### src/rtl/count_seq_pkg.sv
// Shared state encodings and default widths for the count sequencer.
// Build option: COUNT_SEQ_AUTORELOAD_EN (see count_sequencer.sv).
package count_seq_pkg;

    localparam int unsigned DefaultCountW    = 4;
    localparam int unsigned DefaultPrescaleW = 8;

    typedef enum logic [1:0] {
        StIdle = 2'd0,
        StRun  = 2'd1,
        StHold = 2'd2,
        StDone = 2'd3
    } state_e;

    function automatic logic is_busy_state(input state_e st);
        return (st == StRun) || (st == StHold);
    endfunction

endpackage

### src/rtl/count_seq_prescaler.sv
// Reloadable down-counter: ticks when enabled at zero, then reloads from load_value.
// Build option: none (COUNT_SEQ_AUTORELOAD_EN only affects count_sequencer).
module count_seq_prescaler
    import count_seq_pkg::*;
#(
    parameter int unsigned PRESCALE_W = DefaultPrescaleW
) (
    input  logic                  clk,
    input  logic                  reset,
    input  logic                  clear,
    input  logic                  load,
    input  logic                  enable,
    input  logic [PRESCALE_W-1:0] load_value,
    output logic                  tick
);

    logic [PRESCALE_W-1:0] value_q;
    logic [PRESCALE_W-1:0] value_d;

    always_comb begin
        value_d = value_q;
        if (clear) begin
            value_d = '0;
        end else if (load) begin
            value_d = load_value;
        end else if (enable) begin
            value_d = (value_q == '0) ? load_value : value_q - 1'b1;
        end
    end

    always_ff @(posedge clk or posedge reset) begin
        if (reset) begin
            value_q <= '0;
        end else begin
            value_q <= value_d;
        end
    end

    assign tick = enable && (value_q == '0);

endmodule

### src/rtl/count_sequencer.sv
// Start/stop/clear controlled counter stepped by a prescaler, with terminal-count pulse.
// Build option: define COUNT_SEQ_AUTORELOAD_EN to wrap to zero and keep running at terminal count.
module count_sequencer
    import count_seq_pkg::*;
#(
    parameter int unsigned PRESCALE_W = DefaultPrescaleW,
    parameter int unsigned COUNT_W    = DefaultCountW
) (
    input  logic                  clk,
    input  logic                  reset,
    input  logic                  start,
    input  logic                  stop,
    input  logic                  clear,
    input  logic [COUNT_W-1:0]    limit,
    input  logic [PRESCALE_W-1:0] prescale,
    output logic [COUNT_W-1:0]    counter_out,
    output logic                  busy,
    output logic                  done,
    output logic [1:0]            state
);

    state_e                state_q;
    state_e                state_d;
    logic [COUNT_W-1:0]    count_q;
    logic [COUNT_W-1:0]    count_d;
    logic [COUNT_W-1:0]    limit_q;
    logic [PRESCALE_W-1:0] prescale_q;
    logic                  busy_q;
    logic                  busy_d;
    logic                  done_q;
    logic                  done_d;

    logic                  load;
    logic                  run_en;
    logic                  tick;
    logic                  terminal;

    // Start loads the prescaler straight from the port; later reloads use the latched copy.
    count_seq_prescaler #(
        .PRESCALE_W (PRESCALE_W)
    ) u_prescaler (
        .clk        (clk),
        .reset      (reset),
        .clear      (clear),
        .load       (load),
        .enable     (run_en),
        .load_value (load ? prescale : prescale_q),
        .tick       (tick)
    );

    assign terminal = tick && (count_q == limit_q);

    // State register
    always_ff @(posedge clk or posedge reset) begin
        if (reset) begin
            state_q <= StIdle;
        end else begin
            state_q <= state_d;
        end
    end

    // Next-state logic; stop only matters in RUN, start is ignored in RUN
    always_comb begin
        state_d = state_q;
        load    = 1'b0;
        run_en  = 1'b0;
        if (clear) begin
            state_d = StIdle;
        end else begin
            unique case (state_q)
                StIdle, StDone: begin
                    if (start) begin
                        state_d = StRun;
                        load    = 1'b1;
                    end else begin
                        state_d = StIdle;
                    end
                end
                StRun: begin
                    if (stop) begin
                        state_d = StHold;
                    end else begin
                        run_en = 1'b1;
`ifdef COUNT_SEQ_AUTORELOAD_EN
                        state_d = StRun;
`else
                        if (terminal) begin
                            state_d = StDone;
                        end
`endif
                    end
                end
                StHold: begin
                    if (start) begin
                        state_d = StRun;
                    end
                end
                default: state_d = StIdle;
            endcase
        end
    end

    // Registered-output next values
    always_comb begin
        busy_d = is_busy_state(state_d);
        done_d = run_en && terminal;
    end

    always_comb begin
        count_d = count_q;
        if (clear || load) begin
            count_d = '0;
        end else if (run_en && tick) begin
            if (terminal) begin
`ifdef COUNT_SEQ_AUTORELOAD_EN
                count_d = '0;
`else
                count_d = count_q;
`endif
            end else begin
                count_d = count_q + 1'b1;
            end
        end
    end

    always_ff @(posedge clk or posedge reset) begin
        if (reset) begin
            count_q    <= '0;
            limit_q    <= '0;
            prescale_q <= '0;
            busy_q     <= 1'b0;
            done_q     <= 1'b0;
        end else begin
            count_q <= count_d;
            busy_q  <= busy_d;
            done_q  <= done_d;
            if (load) begin
                limit_q    <= limit;
                prescale_q <= prescale;
            end
        end
    end

    assign counter_out = count_q;
    assign busy        = busy_q;
    assign done        = done_q;
    assign state       = state_q;

endmodule

### config.mk
export PLATFORM = ihp-sg13g2
export DESIGN_NAME = count_sequencer
export DESIGN_NICKNAME = d
export VERILOG_FILES = /design/src/rtl/count_seq_pkg.sv /design/src/rtl/count_seq_prescaler.sv /design/src/rtl/count_sequencer.sv
export SDC_FILE = /design/constraint.sdc
export NUM_CORES = 1
export LEC_CHECK = 0
export CORE_MARGIN = 17
export CORE_UTILIZATION = 54
export CTS_CLUSTER_SIZE = 8
export DETAILED_ROUTE_END_ITERATION = 7
export DONT_BUFFER_PORTS = 1
export HOLD_SLACK_MARGIN = 0.1
export PLACE_DENSITY = 0.73
export SETUP_SLACK_MARGIN = 0.2
export SYNTH_ARGS = -nofsm -noshare
export SYNTH_HDL_FRONTEND = slang
export SYNTH_SLANG_ARGS = --single-unit
### constraint.sdc
create_clock -name clk -period 1.75 [get_ports clk]
set_input_delay 0.2625 -clock clk [delete_from_list [all_inputs] [get_ports clk]]
set_output_delay 0.2625 -clock clk [all_outputs]
set_load 0.02 [all_outputs]
==> flow_metrics.tcl, run 1 <==
set metrics [dict create \
    gp_congestion 0.456 \
    grt_first_pass_wirelength_microns 7830 \
    report.final.setup_viol 0 \
    cap_violations 0 \
    design.die.area_sq_um 11000 \
    tritoncts "done" \
    power_density_nw_per_um2 543 \
    seq_area_frac_synth 0.507 \
    floorplan.die.width_microns 105 \
    switching_share 0.209 \
    critical_path.reg2reg.endpoint "u_prescaler.value_q[6]" \
    ys_warn_count 1 \
    core_region_area_sq_um 4770 \
    worst_setup_hold_path_clk_slew_ns 0.05 \
    min_to "busy" \
    required_ns 1.83 \
    dp.final_hpwl_microns 3720 \
    clock-root-buffer "buf_4" \
    worst_ep_arrival_time_ns 1.49 \
    layout_worst_path_cycle_share 0.804 \
    route.detailed.drc 0 \
    drt-total-wl_microns 4720 \
    multi_input_comb_area_sq_um 1240 \
    worst_skew_pair.late_latency_ns 0.20 \
    report.final.slew_viol_count 0 \
    finalCriticalPeriod_ns 1.41 \
    avgSynthCellArea_sq_um 17.1 \
    ff2ff_setup_slack_ns 0.34 \
    die_height_microns 105 \
    final_nets 190 \
    grt.metal2_usage 0.177 \
    power.share.sequential 0.681 \
    hold_path_startpoint "clear" \
    max_freq_mhz 710 \
    outcome "completed" \
    most_common_cell_after_layout_fill_and_taps_aside "dfrbpq_1" \
    peak_vdd_ir_uv 2820 \
    global_route.peak_usage_layer "Metal2" \
    critical_path_fanouts_max 8 \
    grt_start_max_net_pins 10 \
    hold_path_depth 1 \
    chain_of_cells_forming_the_critical_path "xnor2_1, buf_2, and3_1, buf_1, nand2_1, o21ai_1, a21o_1" \
    drt_iter0_drc 101 \
    post_drt_via_cell_ratio 6.89 \
    fin_util 0.596 \
    globalRouteTotalUtil 0.0660 \
    critical_path_sink_type "register" \
    post_route_cells_drive_above_1_share 0.0877 \
    tapCellCount 0 \
    clock_tree.htree_level_count 2 \
    worst_pin_slew_ns 0.353 \
    worst_r2r_path_depth 7 \
    route.antenna.remaining_nets 0 \
    finalSetupTns_ns 0 \
    via_count 1179 \
    synth_cell_type_count 29 \
    report.final.hold_viol_count 0 \
    grt.overflow.total 0 \
    io_buffer_count 0 \
    cell_type_with_the_largest_total_area_after_synthesis "dfrbpq_1" \
    tritoncts.num_buffers 5 \
    grt.metal3_usage 0.0949 \
    clk_path_buf_depth 2 \
    antenna_found_initial 0 \
    power_leakage_nw 133 \
    crit_path_max_incr_delay_ns 0.33 \
    initial_core_util 0.567 \
    hold_path_class "in -> reg" \
    fanout_violations 0 \
    globalRoutemetal4Util 0.00313 \
    cts.sink_count 28 \
    cpMaxStageDelayCell "dfrbpq_1" \
    worstReg2RegStart "state[0]" \
    grt_pass1_vias 1242 \
    most_used_cells_in_the_layout_excluding_fill_and_tap_cells "28 x dfrbpq_1, 19 x o21ai_1, 15 x a21oi_1, 11 x inv_1, 10 x nand2_1" \
    timing.clock.skew_ns 0.00495 \
    critPathLaunchType "register" \
    synth_largest_type_area_fraction 0.507 \
    synth_cells 158 \
    number_of_placement_rows 18 \
    logic_gate_share_of_total_power 0.168 \
    p_sw_mw 0.322 \
    netlist_area_sq_um 2710 \
    synth_top_cells_by_area "dfrbpq_1 51%, o21ai_1 6.4%, a21oi_1 5.0%, mux2_2 3.7%, mux2_1 3.4%" \
    synth.net_count 175 \
    postCtsResizedCells 0 \
    detail_route.wl_per_cell_microns 27.6 \
    rsz0062_at_grt "false" \
    drt_pass1_iterations 4 \
    total_of_flip_flops_plus_latches_after_synthesis 28 \
    flow.area_growth_from_synthesis_pct 4.96 \
    clock_power_share 0.152 \
    fill_cells 255 \
    storage_element_area_sq_um 1370 \
    timing_worst_setup_path_type "reg -> reg" \
    headroom_to_the_max_slew_limit 0.859 \
    cell_internal_pwr_mw 1.22 \
    diodes 0 \
    top_level_ports 25 \
]
==> per-stage QoR <==
stage | hold slack (ns) | cells | cell area (sq um) | setup slack [ns] | power, mW
global placement | 0.300 | 162 | 2730 | 0.339 | 1.30
detailed placement | 0.309 | 162 | 2730 | 0.299 | 1.31
global route | 0.111 | 171 | 2840 | 0.266 | 1.61
finish | 0.126 | 171 | 2840 | 0.342 | 1.54
floorplan | 0.278 | 158 | 2710 | 0.538 | 1.25
CTS | 0.108 | 167 | 2800 | 0.272 | 1.54
==> routing by layer <==
metal / vias to the layer above / routed length, microns
Metal5: - / 0
Metal4: 0 / 204
Metal3: 35 / 1900
Metal2: 537 / 2610
Metal1: 607 / -
==> cell families (layout without fill, tap and decap cells) <==
logic type / count (synthesis) / after routing / share of synthesized area
DFF: 28 / 28 / 0.507
xor gates and xnor gates: 6 / 6 / 0.0322
muxes: 10 / 10 / 0.0704
AOI/OAI and AO/OA: 46 / 46 / 0.167
buffers and inverters: 15 / 28 / 0.0362
and+or+nand+nor: 53 / 53 / 0.187
==> cells in the mapped netlist, drive strengths merged <==
master	instances
mux2	10
nand4	2
buf	4
nor3	2
nand2b	5
nand2	10
nand3	5
and3	3
a21o	5
dfrbpq	28
and2	5
nor2b	2
or2	2
xnor2	5
nor4	4
or4	1
inv	11
or3	4
nor2	8
a22oi	6
a21oi	16
xor2	1
o21ai	19
==> worst max-delay path: cells and delay by family (launching register included) <==
kind	cells	cell delay, ns
AO/OA/AOI/OAI	2	0.18
XOR/XNOR	1	0.14
buffers and inverters	2	0.34
flip-flops	1	0.33
AND/OR/NAND/NOR	2	0.30
==> how the worst max path moves through the flow <==
stage / from / endpoint / slack, ns / cells after the start
2_1_floorplan: state[0] / u_prescaler.value_q[1] / 0.54 / 6
6_report: state[0] / u_prescaler.value_q[6] / 0.34 / 7
3_3_place_gp: state[0] / u_prescaler.value_q[3] / 0.34 / 6
5_1_grt: state[0] / u_prescaler.value_q[3] / 0.27 / 7
4_1_cts: state[0] / u_prescaler.value_q[6] / 0.27 / 6
3_5_place_dp: state[0] / u_prescaler.value_q[6] / 0.30 / 6
==> flip-flops by register name (all words and copies together) (netlist names) <==
signal / flops
prescale_q: 8
u_prescaler.value_q: 8
counter_out: 4
limit_q: 4
state: 2
busy: 1
done: 1
==> repair_timing <==
action / in CTS / in global routing
endpoints found under the setup margin: 0 / 5
hold buffers: 0 / 1
hold endpoints to repair: 0 / 1
setup buffers: 0 / 3
==> cell type report <==
type | instances | area share
Clock buffer | 5 | 0.0256
Inverter | 11 | 0.0211
Multi-Input combinational cell | 115 | 0.435
Sequential cell | 28 | 0.483
Timing Repair Buffer | 12 | 0.0351
==> power groups by stage <==
| stage | clock, mW | combinational (mW) | sequential, mW |
|---|---|---|---|
| final | 0.234 | 0.258 | 1.05 |
| after global routing | 0.260 | 0.294 | 1.06 |
| after CTS | 0.238 | 0.253 | 1.05 |
| after detailed placement | 0 | 0.250 | 1.06 |
| after global placement | 0 | 0.244 | 1.06 |
| after floorplan | 0 | 0.206 | 1.04 |
Note: power is estimated with default switching activity, not from simulation.
==> run 2, diff against run 1 <==
==> constraint.sdc (replaced) <==
create_clock -name clk -period 1.35 [get_ports clk]
set_input_delay 0.2025 -clock clk [delete_from_list [all_inputs] [get_ports clk]]
set_output_delay 0.2025 -clock clk [all_outputs]
set_load 0.02 [all_outputs]
==> flow_metrics.tcl, run 2 (synthesized netlist as in run 1, its figures left out) <==
set metrics [dict create \
    outcome "completed" \
    layout_worst_path_cycle_share 0.895 \
    drt-total-wl_microns 5420 \
    finalSetupTns_ns 0 \
    tapCellCount 0 \
    worst_setup_hold_path_clk_slew_ns 0.06 \
    finalCriticalPeriod_ns 1.21 \
    registers_with_the_most_flip_flops "prescale_q x8, u_prescaler.value_q x8" \
    worst_skew_pair.late_latency_ns 0.20 \
    grt_start_max_net_pins 10 \
    power_density_nw_per_um2 679 \
    cp_num_cells 6 \
    headroom_to_the_max_slew_limit 0.910 \
    core_region_area_sq_um 4770 \
    critical_path_sink_type "register" \
    most_used_cells_in_the_layout_excluding_fill_and_tap_cells "36 x buf_1, 24 x dfrbpq_1, 19 x o21ai_1, 11 x inv_1, 10 x nand2_1" \
    hold_path_depth 2 \
    detail_route.wl_per_cell_microns 26.4 \
    worst_r2r_path_depth 6 \
    cp.buffers_inverters 1 \
    clk_path_buf_depth 2 \
    globalRouteTotalUtil 0.0693 \
    via_count 1339 \
    antenna_found_initial 0 \
    cts.sink_count 28 \
    die_height_microns 105 \
    route.antenna.remaining_nets 0 \
    crit_family "simple AND/OR/NAND/NOR gates" \
    drt_iter0_drc 92 \
    rsz0062_at_grt "true" \
    diodes 0 \
    initial_core_util 0.567 \
    tritoncts.num_buffers 5 \
    cpMaxStageDelayCell "or4_1" \
    grt_first_pass_wirelength_microns 8330 \
    gp_congestion 0.472 \
    metal2Wirelength_microns 3020 \
    clock-root-buffer "buf_4" \
    worst_pin_slew_ns 0.226 \
    fin_util 0.669 \
    crit_path_max_incr_delay_ns 0.27 \
    report.final.setup_viol 0 \
    worst_ep_arrival_time_ns 1.28 \
    route.detailed.drc 0 \
    max_freq_mhz 828 \
    hold_path_class "in -> reg" \
    cap_violations 0 \
    required_ns 1.42 \
    floorplan.die.width_microns 105 \
    critical_path_fanouts_max 6 \
    power_leakage_nw 118 \
    final_nets 221 \
    report.final.hold_viol_count 0 \
    post_route_cells_drive_above_1_share 0.195 \
    route.metal3.wl_microns 2120 \
    top_level_ports 25 \
    design.die.area_sq_um 11000 \
    timing_worst_setup_path_type "reg -> reg" \
    grt_pass1_vias 1324 \
    post_drt_via_cell_ratio 6.53 \
    io_buffer_count 0 \
    number_of_placement_rows 18 \
    flow.area_growth_from_synthesis_pct 17.9 \
    drt_pass1_iterations 4 \
    report.final.slew_viol_count 0 \
    timing.clock.skew_ns 0.00534 \
    tritoncts "done" \
    grt.overflow.total 0 \
    dp.final_hpwl_microns 3840 \
    clock_tree.htree_level_count 2 \
    routed.top_layer "Metal5" \
    metal4_length_microns 262 \
    peak_vdd_ir_uv 16900 \
    critPathLaunchType "register" \
    fanout_violations 0 \
    chain_of_cells_forming_the_critical_path "or4_1, nor4_2, o21ai_1, buf_4, or3_1, a21oi_2" \
    most_common_cell_after_layout_fill_and_taps_aside "buf_1" \
]
[run 2: per-layer routing]
| metal | GRT usage | vias up |
|---|---|---|
| Metal5 | 0 | - |
| Metal4 | 0.00581 | 3 |
| Metal3 | 0.101 | 42 |
| Metal2 | 0.182 | 619 |
| Metal1 | - | 675 |
[run 2: final cells by class]
class                      instances  area, sq um
timing repair buffer              43          363
fill                             220         1580
multi-input combinational        115         1290
sequential                        28         1380
inverter                          11         59.9
clock buffer                       8         94.3
[run 2: final timing paths]
| check | start | endpoint | slack (ns) |
|---|---|---|---|
| worst max-delay path | u_prescaler.value_q[3] | counter_out[3] | 0.14 |
| worst min-delay path | prescale[7] | u_prescaler.value_q[7] | 0.11 |
| worst max register to register | u_prescaler.value_q[3] | counter_out[3] | 0.14 |
| worst min register to register | prescale_q[2] | prescale_q[2] | 0.31 |
| max in group asynchronous | reset | u_prescaler.value_q[1] | 0.77 |
| min in group asynchronous | reset | done | 0.28 |
[run 2: power by group]
| group | internal, mW | total (mW) | switching, mW |
|---|---|---|---|
| clock | 0.162 | 0.348 | 0.186 |
| sequential | 1.29 | 1.35 | 0.0660 |
| combinational | 0.231 | 0.464 | 0.232 |
| total | 1.68 | 2.17 | 0.484 |
[run 2: worst reg2reg max path, stage delays in order, from the launching register on]
cell and delay [ns]:
dfrbpq_2 0.20, or4_1 0.27, nor4_2 0.17, o21ai_1 0.12, buf_4 0.12, or3_1 0.14
a21oi_2 0.07
[run 2: through the flow]
step	hold WS (ns)	cells	power (mW)	worst slack [ns]	instance area [sq um]
2_1_floorplan	0.255	158	1.62	0.215	2710
3_3_place_gp	0.259	172	1.71	0.140	2800
3_5_place_dp	0.262	172	1.72	0.0908	2800
4_1_cts	0.108	188	2.10	0.154	2990
5_1_grt	0.115	205	2.26	0.0484	3190
6_report	0.111	205	2.17	0.142	3190
[run 2: what timing repair did]
item                                   in CTS  in global routing
pin swaps                                   8                 14
hold buffers                                1                  0
endpoints found under the hold margin       2                  0
setup buffers                               7                 17
setup endpoints to repair                  14                 18
gates resized for setup                     8                 16
==> run 3, diff against run 2 <==
--- a/config.mk
+++ b/config.mk
@@ -7,6 +7,7 @@
 export LEC_CHECK = 0
 export CORE_MARGIN = 17
 export CORE_UTILIZATION = 54
+export CTS_BUF_LIST = sg13g2_buf_16
 export CTS_CLUSTER_SIZE = 8
 export DETAILED_ROUTE_END_ITERATION = 7
 export DONT_BUFFER_PORTS = 1
==> flow_metrics.tcl, run 3 (synthesized netlist as in run 1, its figures left out) <==
set metrics [dict create \
    outcome "completed" \
    initial_core_util 0.567 \
    grt.overflow.total 0 \
    timing.clock.skew_ns 0.00131 \
    grt_first_pass_wirelength_microns 8280 \
    core_region_area_sq_um 4770 \
    registers_with_the_most_flip_flops "prescale_q x8, u_prescaler.value_q x8" \
    finish.instance_area_sq_um 3380 \
    antenna_found_initial 0 \
    number_of_placement_rows 18 \
    grt_pass1_vias 1296 \
    cts.sink_count 28 \
    worst_pin_slew_ns 0.232 \
    globalRouteTotalUtil 0.0694 \
    clock_tree.htree_level_count 2 \
    flow.area_growth_from_synthesis_pct 24.9 \
    timing_worst_setup_path_type "reg -> reg" \
    post_route_cells_drive_above_1_share 0.201 \
    max_freq_mhz 856 \
    gp_congestion 0.472 \
    die_height_microns 105 \
    drt_iter0_drc 85 \
    design.die.area_sq_um 11000 \
    clk_path_buf_depth 2 \
    final_nets 225 \
    clock-root-buffer "buf_16" \
    report.final.setup_viol 0 \
    report.final.hold_viol_count 0 \
    via_count 1340 \
    cap_violations 0 \
    tritoncts "done" \
    worst_setup_path_startpoint "u_prescaler.value_q[2]" \
    route.detailed.drc 0 \
    critical_path_sink_type "register" \
    finalSetupTns_ns 0 \
    finalCriticalPeriod_ns 1.17 \
    drt_pass1_iterations 4 \
    fanout_violations 0 \
    p_sw_mw 0.539 \
    power.share.sequential 0.517 \
    switching_share 0.204 \
    tritoncts.num_buffers 5 \
    power_leakage_nw 114 \
    drt-total-wl_microns 5310 \
    detail_route.wl_per_cell_microns 25.4 \
    required_ns 1.36 \
    hold_path_class "in -> reg" \
    clock_power_share 0.299 \
    hold_path_startpoint "clear" \
    worst_setup_hold_path_clk_slew_ns 0.02 \
    io_buffer_count 0 \
    top_level_ports 25 \
    layout_worst_path_cycle_share 0.865 \
    logic_gate_share_of_total_power 0.184 \
    grt_start_max_net_pins 10 \
    tapCellCount 0 \
    place.detailed.instances 172 \
    post_drt_via_cell_ratio 6.41 \
    route.antenna.remaining_nets 0 \
    dpl_cell_area_sq_um 2800 \
    floorplan.die.width_microns 105 \
    finalNonFillerCells 209 \
    worstReg2RegStart "u_prescaler.value_q[2]" \
    most_used_cells_in_the_layout_excluding_fill_and_tap_cells "34 x buf_1, 24 x dfrbpq_1, 19 x o21ai_1, 14 x inv_1, 10 x a21oi_1" \
    critPathLaunchType "register" \
    critical_path_fanouts_max 6 \
    peak_vdd_ir_uv 5770 \
    cts.hold.buffers_added 0 \
    report.final.slew_viol_count 0 \
    worst_ep_arrival_time_ns 1.18 \
    dp.final_hpwl_microns 3840 \
    headroom_to_the_max_slew_limit 0.908 \
    diodes 0 \
    worst_skew_pair.late_latency_ns 0.14 \
    most_common_cell_after_layout_fill_and_taps_aside "buf_1" \
    cell_internal_pwr_mw 2.09 \
    power_density_nw_per_um2 779 \
    rsz0062_at_grt "true" \
]
run 3: changes by cell type in the layout (fill, tap and decap cells not counted), sizes merged:
cell,change
buf,+2
dlygate4sd3,-1
inv,+3
run 3: critical path, stage by stage (launching register included):
cell      delay, ns
dfrbpq_2       0.18
or4_1          0.28
nor4_2         0.16
o21ai_1        0.11
buf_4          0.11
or3_1          0.14
a21oi_2        0.07
run 3: final timing paths:
path / endpoint / slack, ns / cells after the start
min reg2reg: prescale_q[7] / 0.31 / 2
max in group asynchronous: prescale_q[7] / 0.71 / 2
min in group asynchronous: done / 0.34 / 1
max reg2reg: counter_out[3] / 0.18 / 6
max: counter_out[3] / 0.18 / 6
min: busy / 0.12 / 1
run 3: cell type report:
cell class              count  area (sq um)
fillers                   198          1390
flip-flops and latches     28          1380
clock buffers               5           227
inverters                  11          59.9
multi-input cells         115          1280
repair buffers             47           415
clock inverters             3          16.3
run 3: metrics by stage:
step                hold slack, ns  worst slack (ns)  utilization  power, mW
global route                 0.111            0.0912        0.709       2.75
global placement             0.259             0.140        0.588       1.71
finish                       0.118             0.182        0.709       2.63
floorplan                    0.255             0.215            -       1.62
CTS                          0.117             0.170        0.657       2.55
detailed placement           0.262            0.0908        0.588       1.72
run 3: power groups by stage:
stage	sequential [mW]	combinational, mW	clock, mW
final	1.36	0.484	0.788
after global routing	1.37	0.535	0.839
after CTS	1.36	0.393	0.801
after detailed placement	1.37	0.353	0
after global placement	1.36	0.344	0
after floorplan	1.35	0.267	0
run 3: timing repair:
action,CTS,global route
setup buffers,9,20
pin swaps,7,11
endpoints found under the setup margin,13,19
gates resized for setup,6,20
run 3: layer usage:
metal   routed length [microns]  track usage  up-vias
Metal1                        -            -      683
Metal2                     2890        0.189      607
Metal3                     2050       0.0959       50
Metal4                      374      0.00536        0
Metal5                        0            0        -
